## config.mk

```make
export PLATFORM = ihp-sg13g2
export DESIGN_NAME = match_engine
export DESIGN_NICKNAME = d
export VERILOG_FILES = /design/src/rtl/match_engine.sv
export SDC_FILE = /design/constraint.sdc
export NUM_CORES = 1
export LEC_CHECK = 0
export ABC_AREA = 1
export BUFFER_PORTS_ARGS = -buffer_cell sg13g2_buf_2
export CAP_MARGIN = 20
export CORE_UTILIZATION = 35
export DETAILED_ROUTE_END_ITERATION = 6
export PLACE_DENSITY = 0.67
export SETUP_SLACK_MARGIN = 0.1
export SLEW_MARGIN = 5
export SYNTH_ARGS = -nofsm -noshare
export SYNTH_HDL_FRONTEND = slang
export SYNTH_SLANG_ARGS = --single-unit
```

## constraint.sdc

```tcl
create_clock -name clk -period 7.5 [get_ports clk]
set_input_delay 0 -clock clk [delete_from_list [all_inputs] [get_ports clk]]
set_output_delay 0 -clock clk [all_outputs]
set_load 0.05 [all_outputs]
```

## src/rtl/match_engine.sv

```systemverilog
// Judging engine for the card array: snapshots the selection, scans for the two
// lowest selected live cards, compares their faces and pulses ms or mf once.
module match_engine #(
  parameter int unsigned N_CARDS = 36,
  parameter int unsigned FACE_W  = 3
) (
  input  logic                        clk,
  input  logic                        rst,
  input  logic [N_CARDS-1:0]          sel_bus,
  input  logic [N_CARDS-1:0]          hidden_bus,
  input  logic [N_CARDS*FACE_W-1:0]   face_bus,
  output logic                        ms,
  output logic                        mf,
  output logic                        busy,
  output logic [4:0]                  pair_count,
  output logic                        done
);

  localparam int unsigned IDX_W     = $clog2(N_CARDS);
  localparam int unsigned PC_W      = 5;
  localparam int unsigned MAX_PAIRS = N_CARDS / 2;

  typedef enum logic [2:0] {
    IDLE,
    SCAN,
    COMPARE,
    RESULT,
    WAIT_CLR
  } state_t;

  state_t             state;
  logic [N_CARDS-1:0] snap;
  logic [IDX_W-1:0]   idx;
  logic [IDX_W-1:0]   a_idx;
  logic [IDX_W-1:0]   b_idx;
  logic [1:0]         found;
  logic               eq;

  logic [N_CARDS-1:0] sel_eff;
  logic               two_plus;
  logic [FACE_W-1:0]  face_a;
  logic [FACE_W-1:0]  face_b;
  logic               face_eq;

  // Clearing the lowest set bit leaves something only if two or more were set.
  always_comb begin
    sel_eff  = sel_bus & ~hidden_bus;
    two_plus = |(sel_eff & (sel_eff - N_CARDS'(1)));
    face_a   = face_bus[int'(a_idx)*FACE_W +: FACE_W];
    face_b   = face_bus[int'(b_idx)*FACE_W +: FACE_W];
    face_eq  = (face_a == face_b);
  end

  always_ff @(posedge clk) begin
    if (rst) begin
      state      <= IDLE;
      snap       <= '0;
      idx        <= '0;
      a_idx      <= '0;
      b_idx      <= '0;
      found      <= '0;
      eq         <= 1'b0;
      ms         <= 1'b0;
      mf         <= 1'b0;
      busy       <= 1'b0;
      pair_count <= '0;
      done       <= 1'b0;
    end else begin
      done <= &hidden_bus;
      case (state)
        IDLE: begin
          if (two_plus) begin
            snap  <= sel_eff;
            idx   <= '0;
            found <= '0;
            a_idx <= '0;
            b_idx <= '0;
            busy  <= 1'b1;
            state <= SCAN;
          end
        end
        SCAN: begin
          // Only the lowest two set bits are recorded.
          if (snap[idx]) begin
            if (found == 2'd0) begin
              a_idx <= idx;
              found <= 2'd1;
            end else if (found == 2'd1) begin
              b_idx <= idx;
              found <= 2'd2;
            end
          end
          if (idx == IDX_W'(N_CARDS - 1)) begin
            state <= COMPARE;
          end else begin
            idx <= idx + IDX_W'(1);
          end
        end
        COMPARE: begin
          eq    <= face_eq;
          ms    <= face_eq;
          mf    <= ~face_eq;
          state <= RESULT;
        end
        RESULT: begin
          ms <= 1'b0;
          mf <= 1'b0;
          if (eq && (pair_count < PC_W'(MAX_PAIRS))) begin
            pair_count <= pair_count + PC_W'(1);
          end
          state <= WAIT_CLR;
        end
        WAIT_CLR: begin
          if (sel_eff == '0) begin
            busy  <= 1'b0;
            state <= IDLE;
          end
        end
        default: state <= IDLE;
      endcase
    end
  end

endmodule

```

## ihp-sg13g2_excerpts/config.mk

```make
# Some lines of ihp-sg13g2/config.mk
# The design's config.mk overrides what is set with ?=.
export DONT_USE_CELLS += \
sg13g2_lgcp_1 \
sg13g2_sighold \
sg13g2_slgcp_1 \
sg13g2_dfrbp_2
export IO_PLACER_V ?= Metal2
export IO_PLACER_H ?= Metal3
export CORE_MARGIN ?= 17.5
export PLACE_DENSITY ?= 0.65
export MIN_ROUTING_LAYER    ?= Metal2
export MAX_ROUTING_LAYER    ?= Metal5
```

## ihp-sg13g2_excerpts/tech.lef

```lef
# Some lines of ihp-sg13g2/lef/sg13g2_tech.lef
LAYER Metal1
  TYPE ROUTING ;
  DIRECTION HORIZONTAL ;
  PITCH 0.42 ;
  WIDTH 0.16 ;
END Metal1
LAYER Metal2
  TYPE ROUTING ;
  DIRECTION VERTICAL ;
  PITCH 0.48 ;
  WIDTH 0.20 ;
END Metal2
LAYER Metal3
  TYPE ROUTING ;
  DIRECTION HORIZONTAL ;
  PITCH 0.42 ;
  WIDTH 0.20 ;
END Metal3
LAYER Metal4
  TYPE ROUTING ;
  DIRECTION VERTICAL ;
  PITCH 0.48 ;
  WIDTH 0.20 ;
END Metal4
LAYER Metal5
  TYPE ROUTING ;
  DIRECTION HORIZONTAL ;
  PITCH 0.42 ;
  WIDTH 0.20 ;
END Metal5
# Some lines of ihp-sg13g2/lef/sg13g2_stdcell.lef
SITE CoreSite
  CLASS CORE ;
  SIZE 0.48 BY 3.78 ;
END CoreSite
```

## ihp-sg13g2_excerpts/setRC.tcl

```tcl
# Some lines of ihp-sg13g2/setRC.tcl
# kohm/um and pF/um, for estimates until the routed wires are extracted.
set_layer_rc -layer Metal2 -resistance 2.53519E-03 -capacitance 1.69121E-04
set_layer_rc -layer Metal3 -resistance 1.54329E-03 -capacitance 1.82832E-04
set_layer_rc -layer Metal4 -resistance 6.31424E-04 -capacitance 1.66454E-04
set_layer_rc -layer Metal5 -resistance 6.84051E-04 -capacitance 8.57431E-05
set_wire_rc -signal -resistance 2.07259E-03 -capacitance 1.73072E-04
set_wire_rc -clock -resistance 2.48603E-03 -capacitance 1.44812E-04
```

## ihp-sg13g2_excerpts/cells.lib

```liberty
/* An excerpt, not the whole library; the values are those that the flow read. It holds, for a
   selection of cell families, the type with the most instances after synthesis of the first run. It
   also covers part of the worst setup path after synthesis of the first run. Some of that path's
   arcs have their delay table, with only the index points near the path's slews and loads.
   Everything else is left out. */
/* ihp-sg13g2/lib/sg13g2_stdcell_typ_1p20V_25C.lib */
library (sg13g2_stdcell_typ_1p20V_25C) {
  delay_model : table_lookup;
  capacitive_load_unit (1,pf);
  leakage_power_unit : "1pW";
  time_unit : "1ns";
  voltage_unit : "1V";
  nom_temperature : 25;
  nom_voltage : 1.2;
  operating_conditions (sg13g2_stdcell_typ_1p20V_25C) {
    process : 1;
    temperature : 25;
    voltage : 1.2;
  }
  lu_table_template (TIMING_DELAY_7x7ds1) {
    variable_1 : input_net_transition;
    variable_2 : total_output_net_capacitance;
  }
  cell (sg13g2_a21oi_1) {
    area : 9.072;
    cell_leakage_power : 114.477;
    pin (Y) {
      direction : "output";
      function : "!((A1*A2)+B1)";
    }
    pin (A1) {
      direction : "input";
      capacitance : 0.00301392;
    }
    pin (A2) {
      direction : "input";
      capacitance : 0.00304949;
    }
    pin (B1) {
      direction : "input";
      capacitance : 0.00287829;
    }
  }
  cell (sg13g2_buf_8) {
    area : 23.5872;
    pin (X) {
      direction : "output";
      function : "A";
      timing () {
        related_pin : "A";
        timing_sense : positive_unate;
        timing_type : combinational;
        cell_rise (TIMING_DELAY_7x7ds1) {
          index_1 ("0.0186, 0.0966");
          index_2 ("0.001, 0.1872");
          values ( \
            "0.0558704, 0.128711", \
            "0.0936785, 0.167695" \
          );
        }
      }
    }
    pin (A) {
      direction : "input";
      capacitance : 0.00856578;
    }
  }
  cell (sg13g2_inv_1) {
    area : 5.4432;
    cell_leakage_power : 63.0032;
    pin (Y) {
      direction : "output";
      function : "!(A)";
    }
    pin (A) {
      direction : "input";
      capacitance : 0.00286745;
    }
  }
  cell (sg13g2_inv_2) {
    area : 7.2576;
    pin (Y) {
      direction : "output";
      function : "!(A)";
      timing () {
        related_pin : "A";
        timing_sense : negative_unate;
        timing_type : combinational;
        cell_fall (TIMING_DELAY_7x7ds1) {
          index_1 ("0.0186, 0.0966");
          index_2 ("0.001, 0.0468");
          values ( \
            "0.0173028, 0.0716669", \
            "0.0342181, 0.117249" \
          );
        }
      }
    }
    pin (A) {
      direction : "input";
      capacitance : 0.00567488;
    }
  }
  cell (sg13g2_nand2_2) {
    area : 10.8864;
    pin (Y) {
      direction : "output";
      function : "!(A*B)";
      timing () {
        related_pin : "A";
        timing_sense : negative_unate;
        timing_type : combinational;
        cell_rise (TIMING_DELAY_7x7ds1) {
          index_1 ("0.0186, 0.0966");
          index_2 ("0.001, 0.0468");
          values ( \
            "0.0204448, 0.0866931", \
            "0.0389719, 0.129352" \
          );
        }
      }
    }
    pin (A) {
      direction : "input";
      capacitance : 0.00559162;
    }
    pin (B) {
      direction : "input";
      capacitance : 0.00571313;
    }
  }
  cell (sg13g2_nor2_1) {
    area : 7.2576;
    pin (Y) {
      direction : "output";
      function : "!(A+B)";
      timing () {
        related_pin : "A";
        timing_sense : negative_unate;
        timing_type : combinational;
        cell_fall (TIMING_DELAY_7x7ds1) {
          index_1 ("0.0186, 0.0966");
          index_2 ("0.001, 0.0234");
          values ( \
            "0.025147, 0.0766595", \
            "0.0514367, 0.123247" \
          );
        }
      }
    }
    pin (A) {
      direction : "input";
      capacitance : 0.00304068;
    }
    pin (B) {
      direction : "input";
      capacitance : 0.00291906;
    }
  }
  cell (sg13g2_o21ai_1) {
    area : 9.072;
    cell_leakage_power : 126.64;
    pin (Y) {
      direction : "output";
      function : "!((A1+A2)*B1)";
    }
    pin (A1) {
      direction : "input";
      capacitance : 0.00337155;
    }
    pin (A2) {
      direction : "input";
      capacitance : 0.0033406;
    }
    pin (B1) {
      direction : "input";
      capacitance : 0.00320963;
    }
  }
}
```

Word-level counts from Yosys, hierarchy flattened
Index checks and enable logic that the tools add are counted.
Word-level totals
  register bits after elaboration: 69
  input port bits: 182
Cells by class
  add/sub/neg operators: 3
  multipliers: 2
  order comparisons: 2
  equal/unequal tests: 16
  shift operators: 2
  multiplexer cells: 26
  bitwise logic cells: 4
  reductions and logical operators: 17
Operators by type and width (number)
  variable part select 108 x 9 -> 3 bit: 2
  bitwise AND 36 bit: 2
  two-way mux 6 bit: 7
  zero test 36 bit: 1
  inverter 36 bit: 1
  case mux 6 bit (2 select lines): 3
  AND reduction 36 bit: 1
  OR reduction 36 bit: 1
  subtractor 36 x 1 -> 36 bit (second input constant): 1
  multiplier 6 x 2 -> 8 bit (second input constant): 2
  inequality test 2 bit (second input constant): 8
  case mux 3 bit (5 select lines): 1
  two-way mux 3 bit: 3
  AND reduction 3 bit: 3
  two-way mux 2 bit: 4
  AND reduction 4 bit: 2
  less-than comparator 6 x 7 -> 1 bit (second input constant): 1
  adder 6 x 1 -> 6 bit (second input constant): 1
  binary-select mux 1 bit (select 6 bit): 1
  equality test 3 x 2 -> 1 bit (second input constant): 2
  equality test 6 bit (second input constant): 1
  case mux 1 bit (2 select lines): 3
  nonzero test 2 bit: 3
  adder 5 x 1 -> 5 bit (second input constant): 1
  other kinds (14): 17

Logic depth before layout (Yosys ltp)
Gate-level depths: netlist of the first run.
  depth after elaboration: 7
  mapped depth: 36
  mapped depth without buffers: 33

Worst setup path before layout of the first run
No wires, ideal clock.
  path kind: in2reg
  start point: input port hidden_bus[2]
  end point: register b_idx[3]
  arrival time: 2.653 ns
  setup slack: 4.729 ns
  cell stages on the path: 26
  cell sequence: nand2b_1 -> inv_2 -> nor3_2 -> nand4_1 -> nor3_2 -> nand4_1 -> nor3_2 -> nand4_1 -> nor3_2 -> nand4_1 -> nor3_2 -> nand4_1 -> nor3_2 -> nand3_1 -> nor3_2 -> nand3_1 -> nand2_1 -> nand3_1 -> nand2_2 -> buf_8 -> nand2_2 -> buf_8 -> nand3_1 -> buf_8 -> nor2b_2 -> nor2_1
Between the ends
  word-level cells in the longest chain between the ends: 7
Ends and longest elaborated chain
  from (decl): RTL line 10  | input logic [N_CARDS-1:0] hidden_bus,
  inverter 36 bit (*): RTL line 47  | sel_eff = sel_bus & ~hidden_bus;
  bitwise AND 36 bit (*): RTL line 47
  subtractor 36 x 1 -> 36 bit: RTL line 48  | two_plus = |(sel_eff & (sel_eff - N_CARDS'(1)));
  bitwise AND 36 bit (*): RTL line 48
  OR reduction 36 bit (*): RTL line 48
  inequality test 2 bit (no source line) (*)
  AND reduction 5 bit (no source line) (*)
  to (signal assigned): RTL line 89  | b_idx <= idx;
  to (decl): RTL line 35  | logic [IDX_W-1:0] b_idx;
Every way passes the cells marked *; elsewhere a longest branch is shown, timed or not.
A chain may end at the register's enable or synchronous reset.

Worst setup path after layout of the first run
  start point: input port hidden_bus[2]
  end point: register snap[0]
Between the ends
  word-level cells in the longest chain between the ends: 6
Ends and longest elaborated chain
  inverter 36 bit (*): RTL line 47
  bitwise AND 36 bit (*): RTL line 47
  subtractor 36 x 1 -> 36 bit: RTL line 48
  bitwise AND 36 bit (*): RTL line 48
  OR reduction 36 bit (*): RTL line 48
  AND reduction 2 bit (no source line) (*)
  to (signal assigned): RTL line 73  | snap <= sel_eff;
  to (decl): RTL line 32  | logic [N_CARDS-1:0] snap;
Marks and branches as above.

The excerpt's cells in the synthesized netlist of the first run
Instances and area
  inv_1: number 165, area of all instances 898.1 µm²
  a21oi_1: number 158, area of all instances 1433.4 µm²
  o21ai_1: number 145, area of all instances 1315.4 µm²
  nor2_1: number 59, area of all instances 428.2 µm²
  nand2_2: number 8, area of all instances 87.1 µm²
  buf_8: number 4, area of all instances 94.3 µm²
  inv_2: number 2, area of all instances 14.5 µm²
  types not in the excerpt (20): number 507, area of all instances 7279.3 µm²
  total: number 1048, area of all instances 11550.4 µm²

Worst setup path after synthesis of the first run, arc by arc
No wires, ideal clock.
Start of the path
  path kind: in2reg
  arrival at the input port: 0.0000 ns
Arc by arc
  nand2b_1: pins A_N->Y, transitions rise->rise, slew at the input 0.0000 ns, fanout 2, output load 0.0087 pF, cell delay 0.0666 ns, arrival at the output 0.0666 ns
  inv_2: pins A->Y, transitions rise->fall, slew at the input 0.0470 ns, fanout 3, output load 0.0120 pF, cell delay 0.0391 ns, arrival at the output 0.1057 ns
  nor3_2: pins B->Y, transitions fall->rise, slew at the input 0.0291 ns, fanout 3, output load 0.0088 pF, cell delay 0.1031 ns, arrival at the output 0.2087 ns
  nand4_1: pins A->Y, transitions rise->fall, slew at the input 0.0940 ns, fanout 4, output load 0.0138 pF, cell delay 0.1889 ns, arrival at the output 0.3977 ns
  nor3_2: pins C->Y, transitions fall->rise, slew at the input 0.1896 ns, fanout 4, output load 0.0117 pF, cell delay 0.1405 ns, arrival at the output 0.5382 ns
  nand4_1: pins A->Y, transitions rise->fall, slew at the input 0.1316 ns, fanout 2, output load 0.0082 pF, cell delay 0.1540 ns, arrival at the output 0.6922 ns
  nor3_2: pins C->Y, transitions fall->rise, slew at the input 0.1398 ns, fanout 1, output load 0.0029 pF, cell delay 0.0867 ns, arrival at the output 0.7789 ns
  nand4_1: pins A->Y, transitions rise->fall, slew at the input 0.0743 ns, fanout 2, output load 0.0082 pF, cell delay 0.1354 ns, arrival at the output 0.9143 ns
  nor3_2: pins C->Y, transitions fall->rise, slew at the input 0.1321 ns, fanout 3, output load 0.0087 pF, cell delay 0.1134 ns, arrival at the output 1.0277 ns
  nand4_1: pins A->Y, transitions rise->fall, slew at the input 0.1065 ns, fanout 4, output load 0.0142 pF, cell delay 0.1969 ns, arrival at the output 1.2245 ns
  nor3_2: pins C->Y, transitions fall->rise, slew at the input 0.1952 ns, fanout 2, output load 0.0058 pF, cell delay 0.1112 ns, arrival at the output 1.3358 ns
  nand4_1: pins A->Y, transitions rise->fall, slew at the input 0.0989 ns, fanout 3, output load 0.0111 pF, cell delay 0.1679 ns, arrival at the output 1.5037 ns
  [2 not listed]
  nor3_2: pins C->Y, transitions fall->rise, slew at the input 0.1250 ns, fanout 3, output load 0.0086 pF, cell delay 0.1112 ns, arrival at the output 1.8748 ns
  nand3_1: pins A->Y, transitions rise->fall, slew at the input 0.1048 ns, fanout 2, output load 0.0060 pF, cell delay 0.1045 ns, arrival at the output 1.9794 ns
  nand2_1: pins A->Y, transitions fall->rise, slew at the input 0.0866 ns, fanout 1, output load 0.0031 pF, cell delay 0.0488 ns, arrival at the output 2.0282 ns
  nand3_1: pins B->Y, transitions rise->fall, slew at the input 0.0372 ns, fanout 2, output load 0.0077 pF, cell delay 0.1006 ns, arrival at the output 2.1288 ns
  nand2_2: pins A->Y, transitions fall->rise, slew at the input 0.0959 ns, fanout 1, output load 0.0087 pF, cell delay 0.0540 ns, arrival at the output 2.1828 ns
  buf_8: pins A->X, transitions rise->rise, slew at the input 0.0426 ns, fanout 6, output load 0.0283 pF, cell delay 0.0783 ns, arrival at the output 2.2611 ns
  nand2_2: pins A->Y, transitions rise->fall, slew at the input 0.0286 ns, fanout 1, output load 0.0084 pF, cell delay 0.0472 ns, arrival at the output 2.3083 ns
  buf_8: pins A->X, transitions fall->fall, slew at the input 0.0478 ns, fanout 10, output load 0.0311 pF, cell delay 0.0876 ns, arrival at the output 2.3959 ns
  nand3_1: pins A->Y, transitions fall->rise, slew at the input 0.0281 ns, fanout 1, output load 0.0087 pF, cell delay 0.0512 ns, arrival at the output 2.4472 ns
  buf_8: pins A->X, transitions rise->rise, slew at the input 0.0669 ns, fanout 6, output load 0.0174 pF, cell delay 0.0858 ns, arrival at the output 2.5329 ns
  nor2b_2: pins B_N->Y, transitions rise->rise, slew at the input 0.0245 ns, fanout 1, output load 0.0030 pF, cell delay 0.0874 ns, arrival at the output 2.6203 ns
  nor2_1: pins A->Y, transitions rise->fall, slew at the input 0.0379 ns, fanout 1, output load 0.0014 pF, cell delay 0.0327 ns, arrival at the output 2.6530 ns
End of the path
  arrival time: 2.6530 ns
  required time: 7.3824 ns
  setup slack: 4.7294 ns

==> metrics, run 1 <==
required time of the worst setup path 7.68 ns; complex-gate fraction of the synthesized area 25.43%; number of buffers between clock root and the deepest sink 2; post-synth cell types 27; sequential area share after synthesis 29.26%; fin crit share 52.59%; total power 0.001457 W; min Tclk post-route 3.944 ns; Fin Setup TNS 0 ns; post-layout instance area 0.01475 mm²; Remaining DRCs 0; result of the run finished, violations left; startpoint-to-endpoint class of the critical path in -> reg; HP Class in -> reg; Combinational Power Share 28.9%; final net count 1,532; worst-case headroom to the max-slew limit 85.07%; global router's overall resource usage 9.200%; core footprint 0.03215 mm²; Avg Inst Size Synth 11.02 µm²; sequential group share of total power 39.7%; RSZ-0062 raised after global routing no; element type at the critical path end flip-flop; wire per inst 24.19 µm; clock tree root buffer cell sg13g2_buf_8; reported net switching power 0.0004198 W; Post-Synthesis Cell Area 0.01155 mm²; total number of clock tree sinks 69; CP Launch Type input pin; xor/xnor cell area share of the yosys netlist 0.5027%; clock tree from TritonCTS built; internal power 0.001036 W; Setup Viol. Count Final 0; placed cell count 1,323; number of buffers added by the clock tree synthesis step 17; Power Density 98.75 mW/mm²; maximum operating frequency 0.2536 GHz; worst slack, placed 3.716 ns; synth warn 1; router iterations before antenna repair 5; Final Slew Violations 0; largest fanout on the critical path 8; area added between synthesis and finish 27.69%; vias in the first global route 7,932; number of antenna violations at the first check in global routing 0; post-CTS clock slew at the launch and capture registers of the worst setup and hold paths 0.03 ns; worst supply voltage drop on vdd 1644 µV; Placement Cell Area 0.01381 mm²; diode insertion count for antenna repair 0; Clock Skew 0.003639 ns; min setup slack post-route 3.556 ns; Initial Utilization 35.93%; die area 0.04694 mm²; total wire length 32,880 µm; data arrival time of the worst path 4.12 ns; Filler cells 2,124; gpl congestion 0.7022; number of vias in the routed layout 7,845; H-Tree Level Count 4; switching power share of the total 28.82%; static power due to leakage 1134 nW; Setup Fix Bufs, Post-CTS 0; total grt overflow 0; number of instances resized during post-cts repair 0; global-route wire length before repair 51,050 µm; portion of total power attributed to the clock network 31.5%; number of standard cells in the final layout excluding fillers 1,359; maxcap violations 0; Die X 216.7 µm; clock network latency to the later pin of the worst-skew pair 0.29 ns; Port Buf Inserts 190; estimated wirelength of the detail-placed design 27,850 µm; Vias/cell 5.773; maximum number of pins on one net before global-route repair 17; Tap Cells 0; number of placed I/O pins 191; cell count after synthesis 1,048; DRC violation total after the first TritonRoute iteration 448; proportion of layout cells with a drive suffix above 1 17.37%; number of max-fanout violations in the final report 1; height of the chip 216.7 µm; transition time of the tightest slew-check pin 0.3743 ns; combinational family with the most area after synthesis simple AND/OR/NAND/NOR gates; count of standard-cell rows 47; Post-DRT Antenna Nets 0; simple-gate share of the synthesized area 31.86%; portion of netlist area occupied by mux cells 0%; total of flip-flops plus latches after synthesis 69; violations in the final reports max-fanout violations; Final Hold Violating Endpoints 0
critical path, cell delays in order:
cell                  delay (ns)
sg13g2_buf_2                0.06
sg13g2_nand2b_1             0.10
sg13g2_inv_2                0.06
sg13g2_nor3_2               0.12
sg13g2_nand4_1              0.24
sg13g2_nor3_2               0.17
sg13g2_nand4_1              0.19
sg13g2_nor3_2               0.10
sg13g2_nand4_1              0.15
sg13g2_nor3_2               0.13
sg13g2_nand4_1              0.23
sg13g2_nor3_2               0.13
sg13g2_nand4_1              0.23
sg13g2_nor3_2               0.15
sg13g2_nand3_1              0.17
sg13g2_nor3_2               0.13
sg13g2_nand3_1              0.12
sg13g2_nand2_1              0.05
sg13g2_nand3_1              0.11
sg13g2_nand2_2              0.08
sg13g2_buf_1                0.16
sg13g2_buf_1                0.18
sg13g2_buf_1                0.16
sg13g2_buf_1                0.18
sg13g2_buf_1                0.19
sg13g2_a21oi_1              0.10
sg13g2_nor2_1               0.06
sg13g2_dlygate4sd3_1        0.37
cell families (layout without fill, tap and decap cells):
family | Yosys count | after routing
and+or+nand+nor | 422 | 422
DFF | 69 | 69
buffers and inverters | 234 | 477
other | 1 | 69
AOI/OAI and AO/OA | 318 | 318
xor gates and xnor gates | 4 | 4
stage by stage:
stage	util (%)	hold slack (ns)
after floorplan	-	0.09642
after global placement	42.95	0.1817
after detailed placement	42.95	0.1773
after CTS	45.88	0.004823
after global routing	45.88	0.01018
final	45.88	0.01029
placed cells by master, fill, tap and decap left out, types with 37 or more instances in the layout:
master | Yosys | routed
sg13g2_tiehi | 1 | 69
sg13g2_nand4_1 | 37 | 37
sg13g2_nor2_1 | 59 | 59
sg13g2_nand3_1 | 108 | 108
sg13g2_a21oi_1 | 158 | 158
sg13g2_o21ai_1 | 145 | 145
sg13g2_buf_2 | 9 | 190
sg13g2_inv_1 | 165 | 176
sg13g2_buf_1 | 52 | 82
sg13g2_dfrbpq_1 | 69 | 69
sg13g2_nand2_1 | 127 | 127
timing repair:
action | CTS | global route
hold buffers | 8 | 0
endpoints found under the hold margin | 6 | 0
setup endpoints to repair | 0 | 0
synth_stat cells:
library cell	n	area (µm²)
sg13g2_inv_1	165	898.1
sg13g2_a21oi_1	158	1433
sg13g2_o21ai_1	145	1315
sg13g2_nand2_1	127	921.7
sg13g2_nand3_1	108	979.8
sg13g2_dfrbpq_1	69	3380
sg13g2_nor2_1	59	428.2
sg13g2_buf_1	52	377.4
sg13g2_nand4_1	37	402.8
sg13g2_nand2b_1	24	217.7
sg13g2_nor2b_1	20	181.4
sg13g2_nor3_1	16	145.2
sg13g2_a21o_1	14	177.8
sg13g2_nor3_2	11	179.6
sg13g2_buf_2	9	81.65
sg13g2_nand2_2	8	87.09
sg13g2_nor2_2	5	54.43
sg13g2_buf_8	4	94.35
sg13g2_nor4_1	4	43.55
sg13g2_xnor2_1	4	58.06
sg13g2_inv_2	2	14.52
sg13g2_inv_4	2	21.77
sg13g2_a22oi_1	1	10.85
sg13g2_and3_1	1	12.70
sg13g2_nand3b_1	1	12.70
sg13g2_nor2b_2	1	12.70
sg13g2_tiehi	1	7.258
power by group through the flow:
stage	Sequential (W)	Combinational (W)	Clock (W)
final	0.000578	0.000421	0.000458
after global placement	0.000581	0.000406	0
after CTS	0.000578	0.000416	0.000465
after detailed placement	0.000582	0.000411	0
after floorplan	0.000574	0.000294	0
after global routing	0.000581	0.000471	0.000480
final cells by class:
class | instances | area (µm²) | share of cell area (%)
multi-input cells | 744 | 6675 | 45.26
inverters | 169 | 934.4 | 6.335
flip-flops and latches | 69 | 3380 | 22.92
clock buffers | 17 | 749.3 | 5.081
tie cells | 69 | 500.8 | 3.395
repair buffers | 280 | 2449 | 16.61
clock inverters | 11 | 59.88 | 0.4060
flip-flops by register name (all words and copies together) (netlist names):
signal and cells:
idx 6, state 3, snap 36, busy 1, ms 1, pair_count 5
a_idx 6, b_idx 6, mf 1, done 1, found 2, eq 1
layer usage:
| layer | share of wire [%] | up-vias | track usage (%) | routed length, µm |
|---|---|---|---|---|
| Metal4 | 3.7 | 0 | 0.3164 | 1215 |
| Metal2 | 46 | 3551 | 20.74 | 15230 |
| Metal5 | 0 | - | 0 | 0 |
| Metal1 | - | 4083 | - | - |
| Metal3 | 50 | 211 | 16.19 | 16430 |
final timing paths:
path	start	endpoint	slack [ns]	cells past startpoint
max	hidden_bus[2]	snap[0]	3.56	28
min	sel_bus[29]	snap[29]	0.01	5
max reg2reg	idx[2]	b_idx[3]	5.34	15
min reg2reg	snap[25]	snap[25]	0.29	2
Note: power is estimated with default switching activity, not from simulation.
==> run 2, diff against run 1 <==
--- a/config.mk
+++ b/config.mk
@@ -10,7 +10,7 @@
 export CAP_MARGIN = 20
 export CORE_UTILIZATION = 35
 export DETAILED_ROUTE_END_ITERATION = 6
-export PLACE_DENSITY = 0.67
+export PLACE_DENSITY = 0.69
 export SETUP_SLACK_MARGIN = 0.1
 export SLEW_MARGIN = 5
 export SYNTH_ARGS = -nofsm -noshare
==> constraint.sdc (replaced) <==
create_clock -name clk -period 3.2 [get_ports clk]
set_input_delay 0 -clock clk [delete_from_list [all_inputs] [get_ports clk]]
set_output_delay 0 -clock clk [all_outputs]
set_load 0.05 [all_outputs]
==> metrics, run 2 (synthesis results as in run 1) <==
clock network latency to the later pin of the worst-skew pair 0.30 ns (was 0.29 ns); final core occ 47.41% (was 45.88%); post-CTS clock slew at the launch and capture registers of the worst setup and hold paths 0.03 ns (about the same); diode insertion count for antenna repair 0 (unchanged); largest fanout on the critical path 7 (was 8); wire per inst 24.13 µm (was 24.19 µm); violations in the final reports max-fanout violations (unchanged); gpl congestion 0.6835 (was 0.7022); Initial Utilization 35.93% (unchanged); result of the run finished, violations left (unchanged); hold slack final 0.008409 ns (was 0.01029 ns); Die X 216.7 µm (unchanged); Tap Cells 0 (unchanged); final net count 1,566 (was 1,532); depth of the worst register-to-register path 14 (was 15); Vias/cell 5.821 (was 5.773); HP Class in -> reg (unchanged); Hold Path Cell Cnt 4 (was 5); RSZ-0062 raised after global routing yes (was no); Port Buf Inserts 190 (unchanged); internal power 0.002479 W (was 0.001036 W); number of vias in the routed layout 8,108 (was 7,845); estimated wirelength of the detail-placed design 27,950 µm (was 27,850 µm); die area 0.04694 mm² (unchanged); required time of the worst setup path 3.37 ns (was 7.68 ns); slowest cell on the critical path sg13g2_nand4_1 (was sg13g2_dlygate4sd3_1); total grt overflow 0 (unchanged); global router's overall resource usage 9.149% (was 9.200%); router iterations before antenna repair 5 (unchanged); sequential group share of total power 39.0% (was 39.7%); number of antenna violations at the first check in global routing 0 (unchanged); Final Slew Violations 0 (unchanged); Combinational Power Share 30.2% (was 28.9%); Clock Skew 0.007261 ns (was 0.003639 ns); total number of clock tree sinks 69 (unchanged); most numerous cell on the critical path sg13g2_nor3_2 (unchanged); count of standard-cell rows 47 (unchanged); Post-DRT Antenna Nets 0 (unchanged); maximum number of pins on one net before global-route repair 17 (unchanged); transition time of the tightest slew-check pin 0.3786 ns (was 0.3743 ns); maxcap violations 0 (unchanged); number of flip-flops under the largest register name 36 (unchanged); min Tclk post-route 3.015 ns; portion of total power attributed to the clock network 30.8% (was 31.5%); maximum operating frequency 0.3317 GHz; cell count along the critical path 27 (was 28); number of buffers between clock root and the deepest sink 2 (unchanged); Setup Viol. Count Final 0 (unchanged); proportion of layout cells with a drive suffix above 1 18.38% (was 17.37%); highest cell delay on the worst timing path 0.23 ns (was 0.37 ns); Power Density 227.5 mW/mm² (was 98.75 mW/mm²); highest-count cells in the layout ignoring fill and taps 195 x sg13g2_buf_2, 176 x sg13g2_inv_1, 157 x sg13g2_a21oi_1 (was 190 x sg13g2_buf_2, 176 x sg13g2_inv_1, 158 x sg13g2_a21oi_1); worst-case headroom to the max-slew limit 84.90% (was 85.07%); height of the chip 216.7 µm (unchanged); CP delay by family, top simple AND/OR/NAND/NOR gates (unchanged); worst supply voltage drop on vdd 3212 µV (was 1644 µV); clock tree root buffer cell sg13g2_buf_8 (unchanged); total wire length 33,620 µm (was 32,880 µm); DRC violation total after the first TritonRoute iteration 507 (was 448); Final Hold Violating Endpoints 0 (unchanged); min setup slack post-route 0.1850 ns (was 3.556 ns); number of placed I/O pins 191 (unchanged); global-route wire length before repair 50,460 µm (was 51,050 µm); clock tree from TritonCTS built (unchanged); number of buffers added by the clock tree synthesis step 17 (unchanged); fin crit share 94.22%; element type at the critical path end flip-flop (unchanged); H-Tree Level Count 4 (unchanged); worst slack, placed 0.05396 ns (was 3.716 ns); CP Launch Type input pin (unchanged); switching power share of the total 28.48% (was 28.82%); leading cell type in the layout, fill and taps excluded sg13g2_buf_2 (unchanged); buffering stage count on the worst path with inverters included 4 (was 8); Top reg by flops snap (unchanged); reported net switching power 0.0009875 W (was 0.0004198 W); Remaining DRCs 0 (unchanged); startpoint-to-endpoint class of the critical path in -> reg (unchanged); vias in the first global route 7,847 (was 7,932); core footprint 0.03215 mm² (unchanged); static power due to leakage 1123 nW (was 1134 nW); area added between synthesis and finish 31.95% (was 27.69%); Fin Setup TNS 0 ns (unchanged); data arrival time of the worst path 3.18 ns (was 4.12 ns); total power 0.003467 W (was 0.001457 W); number of max-fanout violations in the final report 1 (unchanged)
-- run 2: changes by cell type in the layout (fill, tap and decap cells not counted), sizes merged --
| cell | previous run | this run |
|---|---|---|
| buf | 289 | 321 |
| dlygate4sd3 | 8 | 10 |
-- run 2: timing repair --
action	4_1_cts	5_1_grt
endpoints found under the setup margin	0	49
hold endpoints to repair	6	1
resized for setup	0	32
hold buffers	9	1
setup buffers	0	27
-- run 2: power groups by stage --
stage | Combinational [W] | Clock, W | Sequential [W]
after floorplan | 0.000689 | 0 | 0.00135
after global placement | 0.000952 | 0 | 0.00136
after detailed placement | 0.000963 | 0 | 0.00136
after CTS | 0.000973 | 0.00108 | 0.00135
after global routing | 0.00116 | 0.00113 | 0.00136
final | 0.00105 | 0.00107 | 0.00135
-- run 2: area by class of cell --
class	count	area, µm²
Inverter	169	945.3
Timing Repair Buffer	314	2898
Fill cell	2053	16910
Clock inverter	11	59.88
Sequential cell	69	3380
Clock buffer	17	749.3
Tie cell	69	500.8
Multi-Input combinational cell	744	6708
-- run 2: final timing paths --
check	start	end	slack, ns
max	hidden_bus[1]	idx[4]	0.19
min	hidden_bus[33]	snap[33]	0.008
max reg2reg	b_idx[0]	ms	0.98
min reg2reg	snap[25]	snap[25]	0.29
-- run 2: worst register-to-register path, stage by stage (launching register included) --
cell             delay [ns]
sg13g2_dfrbpq_1        0.22
sg13g2_inv_1           0.15
sg13g2_buf_1           0.26
sg13g2_buf_1           0.22
sg13g2_buf_1           0.19
sg13g2_nand2_1         0.08
sg13g2_nand3_1         0.05
sg13g2_nand3_1         0.12
sg13g2_nand4_1         0.11
sg13g2_nand3_1         0.12
sg13g2_nand2b_1        0.07
sg13g2_xnor2_1         0.10
sg13g2_nand3_1         0.18
sg13g2_nand2b_1        0.13
sg13g2_a21oi_1         0.08
-- run 2: metal layers --
layer   wire length, µm  share of wire [%]  global-route usage, %
Metal4             1994                5.9                 0.2978
Metal2            15450                 46                  21.24
Metal5               31              0.092                      0
Metal3            16140                 48                  15.63
-- run 2: stage by stage --
stage / instances / instance area, µm²
after floorplan: 1116 / 12040
after global placement: 1328 / 13850
after detailed placement: 1328 / 13850
after CTS: 1365 / 14810
after global routing: 1393 / 15240
final: 1393 / 15240
==> run 3, diff against run 2 <==
--- a/config.mk
+++ b/config.mk
@@ -9,8 +9,11 @@
 export BUFFER_PORTS_ARGS = -buffer_cell sg13g2_buf_2
 export CAP_MARGIN = 20
 export CORE_UTILIZATION = 35
+export CTS_CLUSTER_DIAMETER = 150
 export DETAILED_ROUTE_END_ITERATION = 6
 export PLACE_DENSITY = 0.69
+export RECOVER_POWER = 25
+export REMOVE_ABC_BUFFERS = 1
 export SETUP_SLACK_MARGIN = 0.1
 export SLEW_MARGIN = 5
 export SYNTH_ARGS = -nofsm -noshare
==> metrics, run 3 (synthesis results as in run 1) <==
core footprint 0.03215 mm² (unchanged); estimated wirelength of the detail-placed design 26,560 µm (was 27,950 µm); die area 0.04694 mm² (unchanged); Tap Cells 0 (unchanged); HP Class in -> reg (unchanged); final net count 1,571 (was 1,566); Remaining DRCs 0 (unchanged); Die X 216.7 µm (unchanged); proportion of layout cells with a drive suffix above 1 19.03% (was 18.38%); maximum number of pins on one net before global-route repair 17 (unchanged); number of max-fanout violations in the final report 1 (unchanged); leading cell type in the layout, fill and taps excluded sg13g2_buf_2 (unchanged); largest fanout on the critical path 6 (was 7); post-layout instance area 0.01559 mm² (was 0.01524 mm²); clock tree root buffer cell sg13g2_buf_8 (unchanged); portion of total power attributed to the clock network 30.0% (was 30.8%); DRC violation total after the first TritonRoute iteration 449 (was 507); Top reg by flops snap (unchanged); fin crit share 95.21% (was 94.22%); number of buffers added by the clock tree synthesis step 17 (unchanged); number of antenna violations at the first check in global routing 0 (unchanged); length of routed Metal3 wiring 15,450 µm (was 16,140 µm); sequential group share of total power 38.3% (was 39.0%); result of the run finished, violations left (unchanged); GR Layer Usage Metal4 0.3350% (was 0.2978%); Initial Utilization 35.93% (unchanged); wire length the detailed router placed on Metal2 15,140 µm (was 15,450 µm); global router's overall resource usage 8.882% (was 9.149%); crit path capture idx[1] (was idx[4]); number of placed I/O pins 191 (unchanged); count of standard-cell rows 47 (unchanged); wire per inst 23.01 µm (was 24.13 µm); min Tclk post-route 3.047 ns (was 3.015 ns); startpoint-to-endpoint class of the critical path in -> reg (unchanged); global-route wire length before repair 49,380 µm (was 50,460 µm); fraction of Metal2 tracks used by global routing 20.57% (was 21.24%); Metal4 wire len 1574 µm (was 1994 µm); cell count along the critical path 26 (was 27); CP Launch Type input pin (unchanged); transition time of the tightest slew-check pin 0.4018 ns (was 0.3786 ns); Combinational Power Share 31.7% (was 30.2%); number of buffers between clock root and the deepest sink 2 (unchanged); violations in the final reports max-fanout violations (unchanged); Port Buf Inserts 190 (unchanged); switching power share of the total 28.09% (was 28.48%); most numerous cell on the critical path sg13g2_nor3_2 (unchanged); buffering stage count on the worst path with inverters included 3 (was 4); final core occ 48.50% (was 47.41%); diode insertion count for antenna repair 0 (unchanged); H-Tree Level Count 4 (unchanged); static power due to leakage 1116 nW (was 1123 nW); maxcap violations 0 (unchanged); worst-case headroom to the max-slew limit 83.98% (was 84.90%); reported net switching power 0.0009960 W (was 0.0009875 W); depth of the worst register-to-register path 14 (unchanged); RSZ-0062 raised after global routing yes (unchanged); maximum operating frequency 0.3282 GHz (was 0.3317 GHz); Clock Skew 0.005327 ns (was 0.007261 ns); Setup Viol. Count Final 0 (unchanged); Placement Cell Area 0.01395 mm² (was 0.01385 mm²); worst slack, placed 0.02032 ns (was 0.05396 ns); element type at the critical path end flip-flop (unchanged); clock tree from TritonCTS built (unchanged); Post-DRT Antenna Nets 0 (unchanged); Reg2Reg Capture Point b_idx[3] (was ms); highest cell delay on the worst timing path 0.21 ns (was 0.23 ns); Final Slew Violations 0 (unchanged); Worst setup startpoint hidden_bus[0] (was hidden_bus[1]); setup slack, reg-to-reg 1.18 ns (was 0.98 ns); gpl congestion 0.6024 (was 0.6835); total number of clock tree sinks 69 (unchanged); worst reg2reg path startpoint idx[2] (was b_idx[0]); Final Hold Violating Endpoints 0 (unchanged); Metal3 Usage GRT 15.18% (was 15.63%); data arrival time of the worst path 3.21 ns (was 3.18 ns); number of flip-flops under the largest register name 36 (unchanged); slowest cell on the critical path sg13g2_nand4_1 (unchanged); post-CTS clock slew at the launch and capture registers of the worst setup and hold paths 0.03 ns (about the same); worst supply voltage drop on vdd 3899 µV (was 3212 µV); CP delay by family, top simple AND/OR/NAND/NOR gates (unchanged); internal power 0.002548 W (was 0.002479 W); height of the chip 216.7 µm (unchanged); highest-count cells in the layout ignoring fill and taps 184 x sg13g2_buf_2, 176 x sg13g2_inv_1, 153 x sg13g2_a21oi_1 (was 195 x sg13g2_buf_2, 176 x sg13g2_inv_1, 157 x sg13g2_a21oi_1); required time of the worst setup path 3.37 ns (about the same); Vias/cell 5.758 (was 5.821); router iterations before antenna repair 4 (was 5); area added between synthesis and finish 34.98% (was 31.95%); number of vias in the routed layout 8,049 (was 8,108); vias in the first global route 7,890 (was 7,847); total grt overflow 0 (unchanged); min setup slack post-route 0.1532 ns (was 0.1850 ns); busiest layer in global routing Metal2 (unchanged); clock network latency to the later pin of the worst-skew pair 0.29 ns (was 0.30 ns); total wire length 32,170 µm (was 33,620 µm); Power Density 227.4 mW/mm² (was 227.5 mW/mm²)
[run 3: changes by cell type in the layout (fill, tap and decap cells not counted), sizes merged]
cell	delta
buf	+3
dlygate4sd3	+2
[run 3: final cells by class]
cell class,instances,area [µm²]
fill,1996,16560
tie,69,500.8
timing repair buffer,319,3188
inverter,169,945.3
clock buffer,17,749.3
clock inverter,11,59.88
multi-input combinational,744,6768
sequential,69,3380
[run 3: routing by layer]
metal / vias up / part of all wire [%]
Metal5: - / 0.0031
Metal4: 2 / 4.9
Metal3: 287 / 48
Metal2: 3579 / 47
Metal1: 4181 / -
[run 3: worst min-delay path by stage]
stage	start	endpoint	depth (start not counted)
3_3_place_gp	hidden_bus[9]	done	3
6_report	hidden_bus[27]	snap[27]	4
5_1_grt	hidden_bus[31]	snap[31]	4
3_5_place_dp	hidden_bus[9]	done	3
4_1_cts	sel_bus[21]	snap[21]	5
2_1_floorplan	rst	busy	1
[run 3: power by group through the flow]
| stage | Sequential (W) | Combinational (W) | Clock (W) |
|---|---|---|---|
| floorplan | 0.00140 | 0.000564 | 0 |
| global placement | 0.00136 | 0.000975 | 0 |
| detailed placement | 0.00137 | 0.000984 | 0 |
| CTS | 0.00136 | 0.000995 | 0.00108 |
| global route | 0.00137 | 0.00124 | 0.00112 |
| finish | 0.00136 | 0.00113 | 0.00106 |
[run 3: repair_timing]
| item | 4_1_cts | 5_1_grt |
|---|---|---|
| hold buffers | 12 | 0 |
| setup endpoints to repair | 0 | 51 |
| endpoints found under the hold margin | 14 | 0 |
| gates resized for setup | 0 | 51 |
| setup buffers | 0 | 28 |
[run 3: through the flow]
step	power, W	hold WS (ns)	cells	setup TNS, ns
global route	0.003729	0.02367	1398	-0.3370
global placement	0.002339	0.1763	1330	0
detailed placement	0.002351	0.1782	1330	0
floorplan	0.001966	0.05272	1051	-0.04703
CTS	0.003433	0.0006761	1370	0
finish	0.003545	0.01852	1398	0
[run 3: tightest hold or removal path, cell delays in order]
cell,delay (ns)
sg13g2_buf_2,0.06
sg13g2_nor2b_1,0.07
sg13g2_o21ai_1,0.11
sg13g2_a21oi_1,0.03
